Note: the PDK is modified. The flow below ran on IHP SG13G2 with a modified .lib file, in which the cells' delays, pin capacitances and power were randomly rescaled. The results are therefore not those of the original IHP SG13G2. The other PDK files (.lef, .gds, wire RC) are unchanged.

$ cat src/rtl/expr_fsm_p.sv
// Streaming recogniser for infix integer expressions with parentheses,
// fed one ASCII byte per valid cycle; flags legality, errors and '=' completion.
module expr_fsm_p #(
  parameter int         DEPTH      = 7,
  parameter int         MAX_DIGITS = 8,
  parameter logic [3:0] OP_MASK    = 4'b0011
) (
  input  logic                       clk,
  input  logic                       clr,
  input  logic [7:0]                 in,
  input  logic                       in_valid,
  output logic                       out,
  output logic                       err,
  output logic                       done,
  output logic [$clog2(DEPTH+1)-1:0] depth
);

  localparam int DW = $clog2(DEPTH + 1);
  localparam int CW = $clog2(MAX_DIGITS + 1);
  localparam logic [DW-1:0] DMAX = DW'(DEPTH);
  localparam logic [CW-1:0] CMAX = CW'(MAX_DIGITS);

  typedef enum logic [1:0] {
    OPND  = 2'd0,
    NUM   = 2'd1,
    CLOSE = 2'd2,
    ILL   = 2'd3
  } state_t;

  state_t        state, state_n;
  logic [DW-1:0] depth_n;
  logic [CW-1:0] count, count_n;
  logic          out_n, done_n;
  logic          consume, is_digit, is_op;

  always_comb begin
    consume  = in_valid && (in != 8'h20);
    is_digit = (in >= 8'h30) && (in <= 8'h39);
    is_op    = ((in == 8'h2B) && OP_MASK[0]) ||
               ((in == 8'h2A) && OP_MASK[1]) ||
               ((in == 8'h2D) && OP_MASK[2]) ||
               ((in == 8'h2F) && OP_MASK[3]);
  end

  always_comb begin
    state_n = state;
    depth_n = depth;
    count_n = count;
    done_n  = 1'b0;
    case (state)
      OPND: begin
        if (consume) begin
          if (is_digit) begin
            state_n = NUM;
            count_n = CW'(1);
          end else if ((in == 8'h28) && (depth < DMAX)) begin
            depth_n = depth + DW'(1);
          end else begin
            state_n = ILL;
          end
        end
      end
      // NUM and CLOSE differ only in whether another digit may follow
      NUM, CLOSE: begin
        if (consume) begin
          if (is_digit && (state == NUM) && (count < CMAX)) begin
            count_n = count + CW'(1);
          end else if (is_op) begin
            state_n = OPND;
            count_n = '0;
          end else if ((in == 8'h29) && (depth != '0)) begin
            state_n = CLOSE;
            depth_n = depth - DW'(1);
          end else if ((in == 8'h3D) && (depth == '0)) begin
            state_n = OPND;
            count_n = '0;
            done_n  = 1'b1;
          end else begin
            state_n = ILL;
          end
        end
      end
      ILL: begin
        state_n = ILL;
      end
      default: begin
        state_n = OPND;
        depth_n = '0;
        count_n = '0;
      end
    endcase
    out_n = ((state_n == NUM) || (state_n == CLOSE)) && (depth_n == '0);
  end

  always_ff @(posedge clk or posedge clr) begin
    if (clr) begin
      state <= OPND;
      depth <= '0;
      count <= '0;
      out   <= 1'b0;
      done  <= 1'b0;
    end else begin
      state <= state_n;
      depth <= depth_n;
      count <= count_n;
      out   <= out_n;
      done  <= done_n;
    end
  end

  assign err = (state == ILL);

endmodule

$ cat config.mk
export PLATFORM = ihp-sg13g2
export DESIGN_NAME = expr_fsm_p
export DESIGN_NICKNAME = d
export VERILOG_FILES = /design/src/rtl/expr_fsm_p.sv
export SDC_FILE = /design/constraint.sdc
export NUM_CORES = 1
export LEC_CHECK = 0
export BUFFER_PORTS_ARGS = -buffer_cell sg13g2_buf_2
export CELL_PAD_IN_SITES_DETAIL_PLACEMENT = 0
export CELL_PAD_IN_SITES_GLOBAL_PLACEMENT = 1
export CORE_AREA = 20 20 83 86
export CTS_CLUSTER_SIZE = 4
export DETAILED_ROUTE_END_ITERATION = 6
export DIE_AREA = 0 0 103 106
export HOLD_SLACK_MARGIN = 0.03
export LIB_FILES = /design/modified/sg13g2_stdcell_typ_1p20V_25C.lib
export PLACE_DENSITY = 0.71
export SYNTH_ARGS = -nofsm -noshare
export SYNTH_HDL_FRONTEND = slang
export SYNTH_SLANG_ARGS = --single-unit
$ cat constraint.sdc
create_clock -name clk -period 1.6 [get_ports clk]
set_input_delay 0.4 -clock clk [delete_from_list [all_inputs] [get_ports clk]]
set_output_delay 0.4 -clock clk [all_outputs]
set_load 0.03 [all_outputs]
$ cat ihp-sg13g2_excerpts/config.mk
# Excerpt of ihp-sg13g2/config.mk
# A value set with ?= is a default, which the design's own settings replace.
export DONT_USE_CELLS += \
sg13g2_lgcp_1 \
sg13g2_sighold \
sg13g2_slgcp_1 \
sg13g2_dfrbp_2
export IO_PLACER_V ?= Metal2
export IO_PLACER_H ?= Metal3
export CORE_MARGIN ?= 17.5
export PLACE_DENSITY ?= 0.65
export MIN_ROUTING_LAYER    ?= Metal2
export MAX_ROUTING_LAYER    ?= Metal5
$ cat ihp-sg13g2_excerpts/tech.lef
# Excerpt of ihp-sg13g2/lef/sg13g2_tech.lef
LAYER Metal2
  TYPE ROUTING ;
  DIRECTION VERTICAL ;
  PITCH 0.48 ;
  WIDTH 0.20 ;
END Metal2
LAYER Metal3
  TYPE ROUTING ;
  DIRECTION HORIZONTAL ;
  PITCH 0.42 ;
  WIDTH 0.20 ;
END Metal3
LAYER Metal4
  TYPE ROUTING ;
  DIRECTION VERTICAL ;
  PITCH 0.48 ;
  WIDTH 0.20 ;
END Metal4
LAYER Metal5
  TYPE ROUTING ;
  DIRECTION HORIZONTAL ;
  PITCH 0.42 ;
  WIDTH 0.20 ;
END Metal5
# Excerpt of ihp-sg13g2/lef/sg13g2_stdcell.lef
SITE CoreSite
  CLASS CORE ;
  SIZE 0.48 BY 3.78 ;
END CoreSite
$ cat ihp-sg13g2_excerpts/setRC.tcl
# Excerpt of ihp-sg13g2/setRC.tcl
# Resistance in kohm and capacitance in pF, per um of wire. Final timing uses extracted values instead.
set_layer_rc -layer Metal2 -resistance 2.53519E-03 -capacitance 1.69121E-04
set_layer_rc -layer Metal3 -resistance 1.54329E-03 -capacitance 1.82832E-04
set_layer_rc -layer Metal4 -resistance 6.31424E-04 -capacitance 1.66454E-04
set_layer_rc -layer Metal5 -resistance 6.84051E-04 -capacitance 8.57431E-05
set_wire_rc -signal -resistance 2.07259E-03 -capacitance 1.73072E-04
set_wire_rc -clock -resistance 2.48603E-03 -capacitance 1.44812E-04
$ cat ihp-sg13g2_excerpts/modified/cells.lib
/* modified .lib: these are not the original PDK's values */
/* An excerpt, not the whole library; the values are the modified ones that the flow read. It holds,
   for a selection of cell families, the type with the most total area after synthesis of the first
   run. Some cells of the worst setup path after layout of the first run are included. Some of that
   path's arcs have their delay table, with only the index points near the path's slews and loads.
   Of an arc's conditions, only those that set its delay on the path are kept. The other tables are
   samples, cut to their first index points. Everything else is left out. */
/* /design/modified/sg13g2_stdcell_typ_1p20V_25C.lib (modified) */
library (sg13g2_stdcell_typ_1p20V_25C) {
  delay_model : table_lookup;
  capacitive_load_unit (1,pf);
  leakage_power_unit : "1pW";
  time_unit : "1ns";
  voltage_unit : "1V";
  input_threshold_pct_fall : 50;
  input_threshold_pct_rise : 50;
  nom_voltage : 1.2;
  output_threshold_pct_fall : 50;
  output_threshold_pct_rise : 50;
  slew_lower_threshold_pct_fall : 20;
  slew_lower_threshold_pct_rise : 20;
  slew_upper_threshold_pct_fall : 80;
  slew_upper_threshold_pct_rise : 80;
  power_lut_template (POWER_7x7ds1) {
    variable_1 : input_transition_time;
    variable_2 : total_output_net_capacitance;
  }
  lu_table_template (TIMING_DELAY_7x7ds1) {
    variable_1 : input_net_transition;
    variable_2 : total_output_net_capacitance;
  }
  power_lut_template (passive_POWER_7x1ds1) {
    variable_1 : input_transition_time;
  }
  cell (sg13g2_a21oi_1) {
    area : 9.072;
    cell_leakage_power : 54.949;
    pin (Y) {
      direction : "output";
      function : "!((A1*A2)+B1)";
      max_capacitance : 0.3;
      timing () {
        related_pin : "B1";
        timing_sense : negative_unate;
        timing_type : combinational;
        when : "(A1 * !A2)";
        cell_rise (TIMING_DELAY_7x7ds1) {
          index_1 ("0.0966, 0.174");
          index_2 ("0.001, 0.0234");
          values ( \
            "0.0900575, 0.26853", \
            "0.110959, 0.310871" \
          );
        }
      }
    }
    pin (A1) {
      direction : "input";
      capacitance : 0.00298378;
      rise_capacitance : 0.00295606;
      fall_capacitance : 0.0030115;
    }
    pin (A2) {
      direction : "input";
      capacitance : 0.003019;
      rise_capacitance : 0.00306486;
      fall_capacitance : 0.00297313;
    }
    pin (B1) {
      direction : "input";
      capacitance : 0.00284951;
      rise_capacitance : 0.00291931;
      fall_capacitance : 0.00277971;
    }
  }
  cell (sg13g2_and4_1) {
    area : 14.5152;
    cell_leakage_power : 75.9545;
    pin (X) {
      direction : "output";
      function : "(A*B*C*D)";
      max_capacitance : 0.3;
      timing () {
        related_pin : "A";
        timing_sense : positive_unate;
        timing_type : combinational;
        cell_rise (TIMING_DELAY_7x7ds1) {
          index_1 ("0.0186, 0.0966");
          index_2 ("0.001, 0.0234");
          values ( \
            "0.116059, 0.200583", \
            "0.146737, 0.231961" \
          );
        }
      }
    }
    pin (A) {
      direction : "input";
      capacitance : 0.00324658;
      rise_capacitance : 0.00322827;
      fall_capacitance : 0.0032649;
    }
    pin (B) {
      direction : "input";
      capacitance : 0.00341923;
      rise_capacitance : 0.00346646;
      fall_capacitance : 0.00337199;
    }
    pin (C) {
      direction : "input";
      capacitance : 0.00341293;
      rise_capacitance : 0.00347291;
      fall_capacitance : 0.00335295;
    }
    pin (D) {
      direction : "input";
      capacitance : 0.00342384;
      rise_capacitance : 0.00349675;
      fall_capacitance : 0.00335091;
    }
  }
  cell (sg13g2_buf_16) {
    area : 45.36;
    pin (X) {
      direction : "output";
      function : "A";
      max_capacitance : 4.8;
      timing () {
        related_pin : "A";
        timing_sense : positive_unate;
        timing_type : combinational;
        cell_fall (TIMING_DELAY_7x7ds1) {
          index_1 ("0.0186, 0.0966");
          index_2 ("0.001, 0.3744");
          values ( \
            "0.0858471, 0.176202", \
            "0.136214, 0.228328" \
          );
        }
      }
    }
    pin (A) {
      direction : "input";
      capacitance : 0.0233584;
      rise_capacitance : 0.02375;
      fall_capacitance : 0.0229667;
    }
  }
  cell (sg13g2_buf_4) {
    area : 14.5152;
    cell_leakage_power : 253.015;
    pin (X) {
      direction : "output";
      function : "A";
      max_capacitance : 1.2;
    }
    pin (A) {
      direction : "input";
      capacitance : 0.00507195;
      rise_capacitance : 0.0052871;
      fall_capacitance : 0.0048568;
    }
  }
  cell (sg13g2_dfrbpq_1) {
    area : 48.9888;
    cell_leakage_power : 393.097;
    pin (Q) {
      direction : "output";
      function : "IQ";
      max_capacitance : 0.3;
      timing () {
        related_pin : "CLK";
        timing_sense : non_unate;
        timing_type : rising_edge;
        cell_rise (TIMING_DELAY_7x7ds1) {
          index_1 ("0.0186, 0.0966");
          index_2 ("0.001, 0.0234, 0.039");
          values ( \
            "0.154749, 0.21934, 0.262223", \
            "0.191944, 0.257105, 0.300103" \
          );
        }
      }
    }
    pin (CLK) {
      direction : "input";
      capacitance : 0.00329592;
      rise_capacitance : 0.00353353;
      fall_capacitance : 0.00301871;
      internal_power () {
        rise_power (passive_POWER_7x1ds1) {
          index_1 ("0.0186, 0.0966, 0.174");
          values ( \
            "0.0163493, 0.0157775, 0.0158166" \
          );
        }
      }
    }
    pin (D) {
      direction : "input";
      capacitance : 0.00168935;
      rise_capacitance : 0.00167734;
      fall_capacitance : 0.00170137;
    }
    pin (RESET_B) {
      direction : "input";
      capacitance : 0.00605313;
      rise_capacitance : 0.00606494;
      fall_capacitance : 0.00604327;
    }
    ff (IQ,IQN) {
      clear : "RESET_B'";
      clocked_on : "CLK";
      next_state : "D";
    }
  }
  cell (sg13g2_inv_1) {
    area : 5.4432;
    cell_leakage_power : 31.5016;
    pin (Y) {
      direction : "output";
      function : "!(A)";
      max_capacitance : 0.3;
      timing () {
        related_pin : "A";
        timing_sense : negative_unate;
        timing_type : combinational;
        cell_rise (TIMING_DELAY_7x7ds1) {
          index_1 ("0.0186, 0.0966, 0.174");
          index_2 ("0.001, 0.0234, 0.039");
          values ( \
            "0.0240607, 0.0993294, 0.14992", \
            "0.0466051, 0.149033, 0.20164", \
            "0.0578674, 0.188405, 0.247147" \
          );
        }
      }
    }
    pin (A) {
      direction : "input";
      capacitance : 0.0025807;
      rise_capacitance : 0.00262728;
      fall_capacitance : 0.00253414;
    }
  }
  cell (sg13g2_mux4_1) {
    area : 38.1024;
    cell_leakage_power : 371.98;
    pin (X) {
      direction : "output";
      function : "(A0*(!S0*!S1))+(A1*(S0*!S1))+(A2*(!S0*S1))+(A3*(S0*S1))";
      max_capacitance : 0.3;
      timing () {
        related_pin : "A0";
        timing_sense : positive_unate;
        timing_type : combinational;
        cell_rise (TIMING_DELAY_7x7ds1) {
          index_1 ("0.0186, 0.0966");
          index_2 ("0.001, 0.0234, 0.039");
          values ( \
            "0.178741, 0.282328, 0.340785", \
            "0.22158, 0.325342, 0.383821" \
          );
        }
      }
    }
    pin (A0) {
      direction : "input";
      capacitance : 0.00292152;
      rise_capacitance : 0.00296717;
      fall_capacitance : 0.00287587;
    }
    pin (A1) {
      direction : "input";
      capacitance : 0.00289773;
      rise_capacitance : 0.00294058;
      fall_capacitance : 0.00285489;
    }
    pin (A2) {
      direction : "input";
      capacitance : 0.0029201;
      rise_capacitance : 0.00296394;
      fall_capacitance : 0.00287627;
    }
    pin (A3) {
      direction : "input";
      capacitance : 0.00298495;
      rise_capacitance : 0.00302756;
      fall_capacitance : 0.00294233;
    }
    pin (S0) {
      direction : "input";
      capacitance : 0.00866122;
      rise_capacitance : 0.0103222;
      fall_capacitance : 0.00700025;
    }
    pin (S1) {
      direction : "input";
      capacitance : 0.00526895;
      rise_capacitance : 0.00532697;
      fall_capacitance : 0.00521094;
    }
  }
  cell (sg13g2_nand2_1) {
    area : 7.2576;
    cell_leakage_power : 51.9972;
    pin (Y) {
      direction : "output";
      function : "!(A*B)";
      max_capacitance : 0.3;
      internal_power () {
        related_pin : "B";
        rise_power (POWER_7x7ds1) {
          index_1 ("0.0186, 0.0966, 0.174");
          index_2 ("0.001, 0.0234");
          values ( \
            "0.00283886, 0.00305358", \
            "0.00261685, 0.00285547", \
            "0.00278616, 0.00276572" \
          );
        }
      }
    }
    pin (A) {
      direction : "input";
      capacitance : 0.00392486;
      rise_capacitance : 0.00398159;
      fall_capacitance : 0.00386814;
    }
    pin (B) {
      direction : "input";
      capacitance : 0.00405024;
      rise_capacitance : 0.0042106;
      fall_capacitance : 0.00388987;
    }
  }
  cell (sg13g2_nand2b_1) {
    area : 9.072;
    pin (Y) {
      direction : "output";
      function : "!(!A_N*B)";
      max_capacitance : 0.3;
      timing () {
        related_pin : "A_N";
        timing_sense : positive_unate;
        timing_type : combinational;
        cell_rise (TIMING_DELAY_7x7ds1) {
          index_1 ("0.0966, 0.174");
          index_2 ("0.001, 0.0234, 0.039");
          values ( \
            "0.0991117, 0.175723, 0.226424", \
            "0.123511, 0.200823, 0.251444" \
          );
        }
      }
    }
    pin (A_N) {
      direction : "input";
      capacitance : 0.00304936;
      rise_capacitance : 0.00309006;
      fall_capacitance : 0.00300867;
    }
    pin (B) {
      direction : "input";
      capacitance : 0.0041145;
      rise_capacitance : 0.00427545;
      fall_capacitance : 0.00395357;
    }
  }
  cell (sg13g2_nor2_1) {
    area : 7.2576;
    cell_leakage_power : 39.8033;
    pin (Y) {
      direction : "output";
      function : "!(A+B)";
      max_capacitance : 0.3;
    }
    pin (A) {
      direction : "input";
      capacitance : 0.00310149;
      rise_capacitance : 0.00307242;
      fall_capacitance : 0.00313056;
    }
    pin (B) {
      direction : "input";
      capacitance : 0.00297744;
      rise_capacitance : 0.00305263;
      fall_capacitance : 0.00290225;
    }
  }
  cell (sg13g2_nor4_2) {
    area : 21.7728;
    pin (Y) {
      direction : "output";
      function : "!(A+B+C+D)";
      max_capacitance : 0.6;
      timing () {
        related_pin : "D";
        timing_sense : negative_unate;
        timing_type : combinational;
        cell_rise (TIMING_DELAY_7x7ds1) {
          index_1 ("0.174, 0.3294");
          index_2 ("0.001, 0.0468");
          values ( \
            "0.128424, 0.483188", \
            "0.159173, 0.55398" \
          );
        }
      }
    }
    pin (A) {
      direction : "input";
      capacitance : 0.00587406;
      rise_capacitance : 0.0058062;
      fall_capacitance : 0.00594191;
    }
    pin (B) {
      direction : "input";
      capacitance : 0.0058315;
      rise_capacitance : 0.00581381;
      fall_capacitance : 0.00584919;
    }
    pin (C) {
      direction : "input";
      capacitance : 0.0057855;
      rise_capacitance : 0.00581415;
      fall_capacitance : 0.00575685;
    }
    pin (D) {
      direction : "input";
      capacitance : 0.00564465;
      rise_capacitance : 0.00583305;
      fall_capacitance : 0.00545625;
    }
  }
  cell (sg13g2_o21ai_1) {
    area : 9.072;
    cell_leakage_power : 68.3856;
    pin (Y) {
      direction : "output";
      function : "!((A1+A2)*B1)";
      max_capacitance : 0.3;
      timing () {
        related_pin : "A1";
        timing_sense : negative_unate;
        timing_type : combinational;
        cell_fall (TIMING_DELAY_7x7ds1) {
          index_1 ("0.0186, 0.0966, 0.174");
          index_2 ("0.0234, 0.039");
          values ( \
            "0.179558, 0.261742", \
            "0.224225, 0.307003", \
            "0.261998, 0.348047" \
          );
        }
      }
      internal_power () {
        related_pin : "B1";
        rise_power (POWER_7x7ds1) {
          index_1 ("0.0186, 0.0966, 0.174");
          index_2 ("0.001, 0.0234");
          values ( \
            "0.00193328, 0.00251954", \
            "0.0017582, 0.0022501", \
            "0.00192746, 0.00208497" \
          );
        }
      }
    }
    pin (A1) {
      direction : "input";
      capacitance : 0.00340527;
      rise_capacitance : 0.00349882;
      fall_capacitance : 0.00331171;
    }
    pin (A2) {
      direction : "input";
      capacitance : 0.00337401;
      rise_capacitance : 0.00356282;
      fall_capacitance : 0.0031852;
    }
    pin (B1) {
      direction : "input";
      capacitance : 0.00324173;
      rise_capacitance : 0.00333262;
      fall_capacitance : 0.00315084;
    }
  }
  cell (sg13g2_or4_1) {
    area : 14.5152;
    cell_leakage_power : 119.145;
    pin (X) {
      direction : "output";
      function : "(A+B+C+D)";
      max_capacitance : 0.3;
      timing () {
        related_pin : "A";
        timing_sense : positive_unate;
        timing_type : combinational;
        cell_fall (TIMING_DELAY_7x7ds1) {
          index_1 ("0.0186, 0.0966");
          index_2 ("0.001, 0.0234, 0.039");
          values ( \
            "0.206821, 0.303354, 0.348934", \
            "0.235886, 0.332396, 0.378774" \
          );
        }
      }
    }
    pin (A) {
      direction : "input";
      capacitance : 0.00256197;
      rise_capacitance : 0.00257501;
      fall_capacitance : 0.00254893;
    }
    pin (B) {
      direction : "input";
      capacitance : 0.00247218;
      rise_capacitance : 0.00250693;
      fall_capacitance : 0.00243744;
    }
    pin (C) {
      direction : "input";
      capacitance : 0.00243975;
      rise_capacitance : 0.00249022;
      fall_capacitance : 0.00238929;
    }
    pin (D) {
      direction : "input";
      capacitance : 0.00235847;
      rise_capacitance : 0.0024617;
      fall_capacitance : 0.00225523;
    }
  }
}
(results with the modified .lib)
# Cells and area after synthesis of the first run, for the excerpt's cell types
# synth_cells_by_type
lib_cell	count	area_um2
dfrbpq_1	11	538.9
o21ai_1	14	127.0
nand2_1	10	72.6
nor2_1	9	65.3
a21oi_1	7	63.5
nand2b_1	6	54.4
inv_1	9	49.0
and4_1	3	43.5
mux4_1	1	38.1
buf_4	2	29.0
nor4_2	1	21.8
or4_1	1	14.5
other types (12)	26	272.0
all cells	100	1389.7

# Cell delays on the worst setup path of the routed design of the first run
# Loads are pin plus wire capacitance. Wire resistance can move a delay away from a plain table lookup.
# layout_path_start
kind	input port to flip-flop
port_arrival_ns	0.4000
# layout_path_arcs
lib_cell	arc	edge_in_out	input_wire_delay_ns	input_slew_ns	load_pF	cell_delay_ns	out_arrival_ns
buf_16	A to X	fall to fall	0.0005	0.0010	0.0128	0.0773	0.4778
or4_1	A to X	fall to fall	0.0001	0.0242	0.0126	0.2587	0.7366
nor2_2	A to Y	fall to rise	0.0001	0.0798	0.0099	0.1064	0.8431
a22oi_1	A2 to Y	rise to fall	0.0001	0.0781	0.0119	0.1515	0.9948
a21oi_1	B1 to Y	fall to rise	0.0001	0.1186	0.0043	0.1235	1.1183
o21ai_1	A1 to Y	rise to fall	0.0000	0.0968	0.0357	0.2893	1.4076
nor4_2	D to Y	fall to rise	0.0003	0.2927	0.0040	0.1773	1.5852
nand2b_1	A_N to Y	rise to rise	0.0000	0.1603	0.0020	0.1226	1.7078
# layout_capture
arrival_time_ns	1.7078
t_required_ns	1.7346
slack_ns	0.0268

(results with the modified .lib)
==> out/results.tsv, run 1 <==
metric	value	unit
status	complete, no violations	
slowest_stage	o21ai_1	
dp_worst_setup_slack	-0.245	ns
min_path_type	reg2reg	
cts_buffers	3	
layout_setup_ws	0.0268	ns
synth_nets	111	
antenna_found_initial	0	
dp.cells	135	
clockBufferDepth	2	
critical_path.top_delay_family	simple AND/OR/NAND/NOR gates	
die_w	103	µm
clock_sink_count	11	
endpoint_kind	register	
nFillCells	237	
grt_pass1_wl	4.82	mm
maxCapViolations	0	
start_kind	primary input	
wl_metal3	1.15	mm
wl_metal4	192	µm
clk_pin_slew	0.10	ns
hpwlAfterDp	2.33	mm
portBuffers	16	
slew_viol_final	0	
cts_tree	built	
drt-initial-drc-count	87	
worstPathArrival	1.71	ns
fin_crit_sh	98.3	%
drc_errors	0	
worstMarginPinSlew	0.494	ns
syn2layout_area_growth	38.3	%
max_clock_freq	636	MHz
synth_warnings	1	
required	1.73	ns
drt-metal2-wl	1.58	mm
seq_area_frac_synth	38.8	%
min_path_cells	2	
die_h	106	µm
grt_pass1_vias	840	
gp_congestion	0.484	
syn-cell-area	1390	µm²
power.leakage	67.1	nW
ctsHoldBuffers	0	
syn_avg_cell_area	13.9	µm²
grt-ovfl-total	0	
synth-seq-cells	11	
holdPathEnd	count[3]	
crit_cells	8	
drv_fanout	0	
p_int	0.000634	W
clkPwrFrac	18.2	%
worstRegToRegCells	7	
pwr-share-seq	72.2	%
crit_chain	buf_16 > or4_1 > nor2_2 > a22oi_1 > a21oi_1 > o21ai_1 > nor4_2 > nand2b_1	
avgRoutedWirePerCell	20.5	µm
first_pass_iters	4	
cts-root-buf	buf_2	
io_pins	17	
row_count	16	
swShare	11.9	%
rsz0062_at_grt	true	
r2r-end	count[1]	
slew_headroom	80.3	%
critPathKind	in2reg	
synth.distinct_cells	24	
path_buf_inv	1	
cp_max_fo	8	
switchingPower	0.0000854	W
routed_via_density	5.97	
clkLatencyLatePin	0.24	ns
power_density	374	nW/µm²
diodes	0	
slowest_delay	0.29	ns
dieArea	10900	µm²
taps	0	
via_count	848	
reg2reg_slack	0.10	ns
period_needed	1.57	ns
initial_core_util	36.8	%
hp-start	count[3]	
rr_startpoint	depth[0]	
drt-total-wl	2.92	mm
finalSetupViolations	0	
ir_drop	1.75	mV
drive_above_1_share	23.2	%
combPwrFrac	9.6	%
timing.final.hold_violations	0	
netlist_instances	100	
grt_max_degree	9	
nets	154	
coreArea	3770	µm²
ant_nets	0	
htreeDepth	1	
finClkSkew	0.00716	ns
grt.total_usage	3.89	%
finalNonFillerCells	142	
## placed cells by master (no fill, tap or decap), types with 2 or more instances in the layout
cell and n:
and3_1 2, buf_8 4, nor2b_1 2, nor3_1 2, nand4_1 5, buf_4 2, nand2_1 9, and4_1 3
a22oi_1 4, nor2_2 3, nand2b_1 6, o21ai_1 14, nor2_1 8, buf_16 3, buf_2 16, buf_1 19
inv_1 9, a21oi_1 7, dfrbpq_1 11, nor4_1 2
## metal layers
metal | part of all wire, % | global-route usage, %
Metal2 | 54 | 10.7
Metal5 | 0 | 0
Metal4 | 6.6 | 0
Metal3 | 39 | 5.63
## through the flow
step / area (µm²) / util, % / hold WS, ns / power (W) / setup TNS (ns)
after CTS: 1710 / 45.2 / 0.354 / 0.000694 / 0
after floorplan: 1390 / - / 0.292 / 0.000549 / 0
final: 1920 / 50.9 / 0.352 / 0.000719 / 0
after detailed placement: 1670 / 44.2 / 0.326 / 0.000575 / -1.54
after global routing: 1920 / 50.9 / 0.376 / 0.000735 / -0.223
after global placement: 1670 / 44.2 / 0.321 / 0.000575 / -1.28
## area by class of cell
| type | count | area (µm²) | share of cell area, % |
|---|---|---|---|
| repair buffers | 40 | 506 | 26.3 |
| clock buffers | 4 | 36.3 | 1.89 |
| inverters | 9 | 49.0 | 2.55 |
| multi-input cells | 78 | 791 | 41.2 |
| flip-flops and latches | 11 | 539 | 28.0 |
## worst max path at each step
stage | to | startpoint | slack [ns]
3_5_place_dp | count[2] | in[4] | -0.24
4_1_cts | count[1] | in[4] | 0.03
2_1_floorplan | count[1] | in[4] | 0.007
5_1_grt | count[1] | in[7] | -0.09
3_3_place_gp | count[1] | in[4] | -0.19
6_report | count[1] | in[7] | 0.03
## worst register-to-register path, delay by kind of cell, from the launching register on
kind | cells | stage delay (ns)
and+or+nand+nor | 4 | 0.64
AOI/OAI and AO/OA | 3 | 0.54
DFF | 1 | 0.21
## sequential cells by signal, indices dropped and copies added, names as in the netlist
signal / cells
count: 4
done: 1
state: 2
depth: 3
out: 1
## cell families (layout without fill, tap and decap cells)
group                  count (synthesis)  in the layout  share of synthesized area (%)
AO/OA/AOI/OAI                         25             25                           16.8
buffers and inverters                 11             53                           5.61
AND/OR/NAND/NOR                       52             52                           36.0
flip-flops                            11             11                           38.8
multiplexers                           1              1                           2.74
## Yosys cell counts
master    instances  area share, %
and4_1            3            3.1
inv_1             9            3.5
nor3_1            3            2.0
a21oi_1           7            4.6
nor2_1            9            4.7
nor2b_1           3            2.0
nand2_1          10            5.2
and2_1            1           0.65
or2_2             1           0.78
nor4_2            1            1.6
mux4_1            1            2.7
or4_1             1            1.0
buf_4             2            2.1
nand3_1           1           0.65
a22oi_1           4            3.1
and3_1            2            1.8
o21ai_1          14            9.1
or3_1             1           0.91
dfrbpq_1         11             39
or2_1             1           0.65
nand2b_1          6            3.9
nor4_1            2            1.6
nand4_1           5            3.9
nor2_2            2            1.6
## power groups by stage
stage | Sequential (W) | Combinational (W) | Clock [W]
after floorplan | 0.000534 | 0.0000154 | 0
after global placement | 0.000534 | 0.0000410 | 0
after detailed placement | 0.000534 | 0.0000414 | 0
after CTS | 0.000519 | 0.0000415 | 0.000134
after global routing | 0.000518 | 0.0000741 | 0.000142
final | 0.000519 | 0.0000691 | 0.000131
## what timing repair did
action / CTS / global route
setup endpoints to repair: 0 / 7
resized for setup: 0 / 17
endpoints found under the hold margin: 0 / 0
setup buffers: 0 / 3
No activity file was read; power rests on OpenSTA's default activity.
==> inputs of run 2 (changes only) <==
==> constraint.sdc (replaced) <==
create_clock -name clk -period 1.6 [get_ports clk]
set_input_delay 0 -clock clk [delete_from_list [all_inputs] [get_ports clk]]
set_output_delay 0 -clock clk [all_outputs]
set_load 0.005 [all_outputs]
(results with the modified .lib)
==> run 2 against run 1 <==
Sequential power barely moved. Critical path depth stayed put. Largest cell class unchanged. Clock power about the same. Cell area down 15%. Sequential share of layout area increased by 5.1 points. Non-clock buffer count down 13. First-iteration DRC count decreased by 76%.
==> out/results.tsv, run 2 (synthesis gave the netlist of run 1 again) <==
metric	value	unit
clkLatencyLatePin	0.24	ns
critPathKind	reg2reg	
endpoint_kind	register	
nets	141	
required	1.73	ns
cts_tree	built	
die_w	103	µm
min_path_type	in2async	
power.leakage	71.3	nW
drc_errors	0	
final_cell_mix	buf_2, o21ai_1, nand2_1	
p_total	0.000684	W
grt-ovfl-total	0	
routed_via_density	6.02	
power_density	418	nW/µm²
cts_buffers	3	
clk_pin_slew	0.09	ns
antenna_found_initial	0	
htreeDepth	1	
finClkSkew	0.00247	ns
worstMarginPinSlew	0.443	ns
slew_headroom	82.3	%
r2r-end	out	
grt_max_degree	9	
drive_above_1_share	22.5	%
wl_metal3	1.09	mm
drt-metal2-wl	1.57	mm
holdWs	0.0635	ns
taps	0	
start_kind	register	
die_h	106	µm
max_clock_freq	679	MHz
slowest_stage	dfrbpq_2	
ff_latch_area	543	µm²
grt_pass1_wl	4.37	mm
row_count	16	
io_pins	17	
ant_nets	0	
coreArea	3770	µm²
slew_viol_final	0	
ir_drop	2.45	mV
gp_congestion	0.485	
layout_commonest_cell	buf_2	
cts-root-buf	buf_2	
worstRegToRegCells	8	
timing.final.hold_violations	0	
worstPathArrival	1.60	ns
clock_sink_count	11	
wl_metal4	3	µm
reg2reg_slack	0.13	ns
drt-total-wl	2.66	mm
initial_core_util	36.8	%
rr_startpoint	depth[0]	
avgRoutedWirePerCell	20.6	µm
first_pass_iters	4	
drt-initial-drc-count	21	
finalSetupViolations	0	
hpwlAfterDp	2.17	mm
diodes	0	
crit_chain	nor3_1 > and4_1 > a22oi_1 > buf_1 > o21ai_1 > nand4_1 > o21ai_1 > a21oi_1	
reg_top3	count: 4 flops, depth: 3 flops, state: 2 flops	
via_count	777	
cp-startpoint	depth[0]	
fin_crit_sh	92.0	%
worstSetupEndpoint	out	
grt.total_usage	3.56	%
dieArea	10900	µm²
largest_reg_flops	4	
regMostFlops	count	
multi_input_area	773	µm²
period_needed	1.47	ns
maxCapViolations	0	
cp_max_fo	3	
tns	0	ns
slowest_delay	0.21	ns
drv_fanout	0	
clockBufferDepth	2	
crit_top_cell	o21ai_1	
nFillCells	249	
status	complete, no violations	
grt_pass1_vias	773	
syn2layout_area_growth	17.8	%
portBuffers	16	
run 2: cell types whose count changed in the layout (fill, tap and decap cells not counted), sizes merged:
cell / previous run / this run
buf: 44 / 31
run 2: critical path, delay by kind of cell (launching register included):
| kind | cells | cell delay (ns) |
|---|---|---|
| AO/OA/AOI/OAI | 4 | 0.48 |
| buffers and inverters | 1 | 0.15 |
| flip-flops | 1 | 0.21 |
| AND/OR/NAND/NOR | 3 | 0.52 |
run 2: worst min path at each step:
stage / from / endpoint / slack (ns) / cells past startpoint
final: clr / depth[0] / 0.06 / 2
after global routing: clr / depth[0] / 0.06 / 2
after CTS: clr / depth[2] / 0.06 / 2
after detailed placement: out / out / 0.25 / 1
after global placement: done / done / 0.25 / 1
after floorplan: done / done / 0.15 / 0
run 2: area by class of cell:
type,instances,share of cell area [%]
clock buffer,4,2.22
sequential,11,33.1
inverter,9,2.99
multi-input combinational,78,47.2
timing repair buffer,27,14.4
run 2: routing by layer:
metal	GRT usage [%]	part of all wire [%]	vias up
Metal1	-	-	427
Metal2	9.75	59	348
Metal3	5.20	41	2
Metal4	0	0.11	0
Metal5	0	0	-
run 2: what timing repair did:
| action | in CTS | in global routing |
|---|---|---|
| gates cloned | 0 | 0 |
| hold buffers | 0 | 0 |
| endpoints found under the setup margin | 1 | 6 |
| gates resized for setup | 0 | 4 |
| pin swaps | 1 | 5 |
| setup buffers | 2 | 3 |
run 2: metrics by stage:
stage	instances	worst slack, ns	utilization, %	area, µm²
floorplan	100	0.171	-	1390
global placement	120	0.0654	41.1	1550
detailed placement	120	0.0376	41.1	1550
CTS	126	0.0333	42.4	1600
global route	129	-0.00743	43.4	1640
finish	129	0.128	43.4	1640
run 2: where the power goes:
| group | switching [W] | internal [W] |
|---|---|---|
| Clock | 0.0000616 | 0.0000674 |
| Sequential | 0.0000000271 | 0.000520 |
| Combinational | 0.0000181 | 0.0000164 |
| Total | 0.0000797 | 0.000604 |
==> inputs of run 3 (changes only) <==
- BUFFER_PORTS_ARGS: -buffer_cell sg13g2_buf_2 -> default
- DONT_BUFFER_PORTS: default -> 1
- PLACE_DENSITY: 0.71 -> 0.64
(results with the modified .lib)
==> run 3 against run 2 <==
First-iteration DRC count is 130% higher. Routed wire length up 4.2%. Fmax decreased by 3.0%. Non-clock buffer count decreased by 13. Clock-buffer cell count is the same. Critical path type unchanged. Largest power group unchanged.
==> out/results.tsv, run 3 (synthesis gave the netlist of run 1 again) <==
metric	value	unit
htreeDepth	1	
grt-ovfl-total	0	
diodes	0	
holdWs	0.0571	ns
clock_sink_count	11	
drt-initial-drc-count	48	
maxCapViolations	0	
top_layer_used	Metal4	
routed_via_density	6.34	
cts_buffers	3	
slew_viol_final	0	
timing.final.hold_violations	0	
cts_tree	built	
slew_headroom	84.6	%
layout_setup_ws	0.0822	ns
design_area	1550	µm²
hpwlAfterDp	2.24	mm
grt_pass1_vias	786	
largest_reg_flops	4	
dieArea	10900	µm²
wl_metal4	42	µm
max_clock_freq	659	MHz
dp.cells	105	
layout_commonest_cell	o21ai_1	
clockBufferDepth	2	
grt_pass1_wl	4.46	mm
critPathKind	reg2reg	
clk_pin_slew	0.10	ns
avgRoutedWirePerCell	23.9	µm
cts-root-buf	buf_2	
status	complete, no violations	
die_h	106	µm
grt.total_usage	3.64	%
antenna_found_initial	0	
via_count	736	
portBuffers	0	
worstMarginPinSlew	0.385	ns
p_total	0.000676	W
place_area	1410	µm²
finalNonFillerCells	116	
final_cell_mix	o21ai_1, nand2_1, nor2_1, inv_1	
dp_worst_setup_slack	0.0241	ns
syn2layout_area_growth	11.9	%
finClkSkew	0.00544	ns
start_kind	register	
fin_crit_sh	94.9	%
rsz0062_at_grt	true	
drt-metal2-wl	1.37	mm
required	1.72	ns
cp_max_fo	3	
regMostFlops	count	
min_path_cells	3	
power.leakage	71.7	nW
power_density	435	nW/µm²
drt-total-wl	2.77	mm
worstRegToRegCells	8	
row_count	16	
finalSetupViolations	0	
drc_errors	0	
worstPathArrival	1.64	ns
clkLatencyLatePin	0.24	ns
wl_metal3	1.36	mm
drive_above_1_share	12.9	%
grt_max_degree	9	
io_pins	17	
initial_core_util	36.8	%
taps	0	
coreArea	3770	µm²
reg_top3	count: 4 flops, depth: 3 flops, state: 2 flops	
drv_fanout	0	
endpoint_kind	register	
nets	128	
ant_nets	0	
period_needed	1.52	ns
gp_congestion	0.566	
die_w	103	µm
ir_drop	2.50	mV
min_path_type	in2reg	
first_pass_iters	4	
==> run 3: changes by cell type in the layout (fill, tap and decap cells not counted), sizes merged <==
cell	previous run	this run
buf	31	14
dlygate4sd3	0	4
==> run 3: timing repair <==
action,in CTS,in global routing
endpoints found under the setup margin,1,4
pin swaps,1,6
setup buffers,1,2
endpoints found under the hold margin,4,0
resized for setup,0,6
hold buffers,4,0
==> run 3: stage by stage <==
stage                     setup TNS (ns)  util [%]
after floorplan                        0         -
after detailed placement               0      37.4
after global placement                 0      37.4
after global routing             -0.0919      41.2
after CTS                              0      40.3
final                                  0      41.2
==> run 3: report_power, final <==
group | total (W) | internal [W] | switching [W]
Clock | 0.000130 | 0.0000674 | 0.0000628
Sequential | 0.000520 | 0.000520 | 0.0000000276
Combinational | 0.0000258 | 0.0000144 | 0.0000114
==> run 3: routing by layer <==
metal	track usage, %	vias up
Metal1	-	397
Metal2	8.55	329
Metal3	6.32	10
Metal4	0	0
Metal5	0	-
==> run 3: worst paths after layout <==
path,end,from,slack (ns)
max in group asynchronous,state[1],clr,0.66
min reg2reg,count[2],count[2],0.37
max,out,depth[0],0.08
min,done,in[4],0.06
min in group asynchronous,depth[1],clr,0.50
max reg2reg,out,depth[0],0.08
==> run 3: worst max-delay path, cell delays in order, from the launching register on <==
cell,delay [ns]
dfrbpq_2,0.21
nor3_2,0.13
and4_1,0.18
a22oi_1,0.14
buf_1,0.14
o21ai_1,0.12
nand4_1,0.23
o21ai_1,0.17
a21oi_1,0.09
==> run 3: cell type report <==
cell class                 instances  area (µm²)
clock buffer                       4        36.3
fill                             258        2220
inverter                           9        49.0
multi-input combinational         78         784
sequential                        11         544
timing repair buffer              14         142
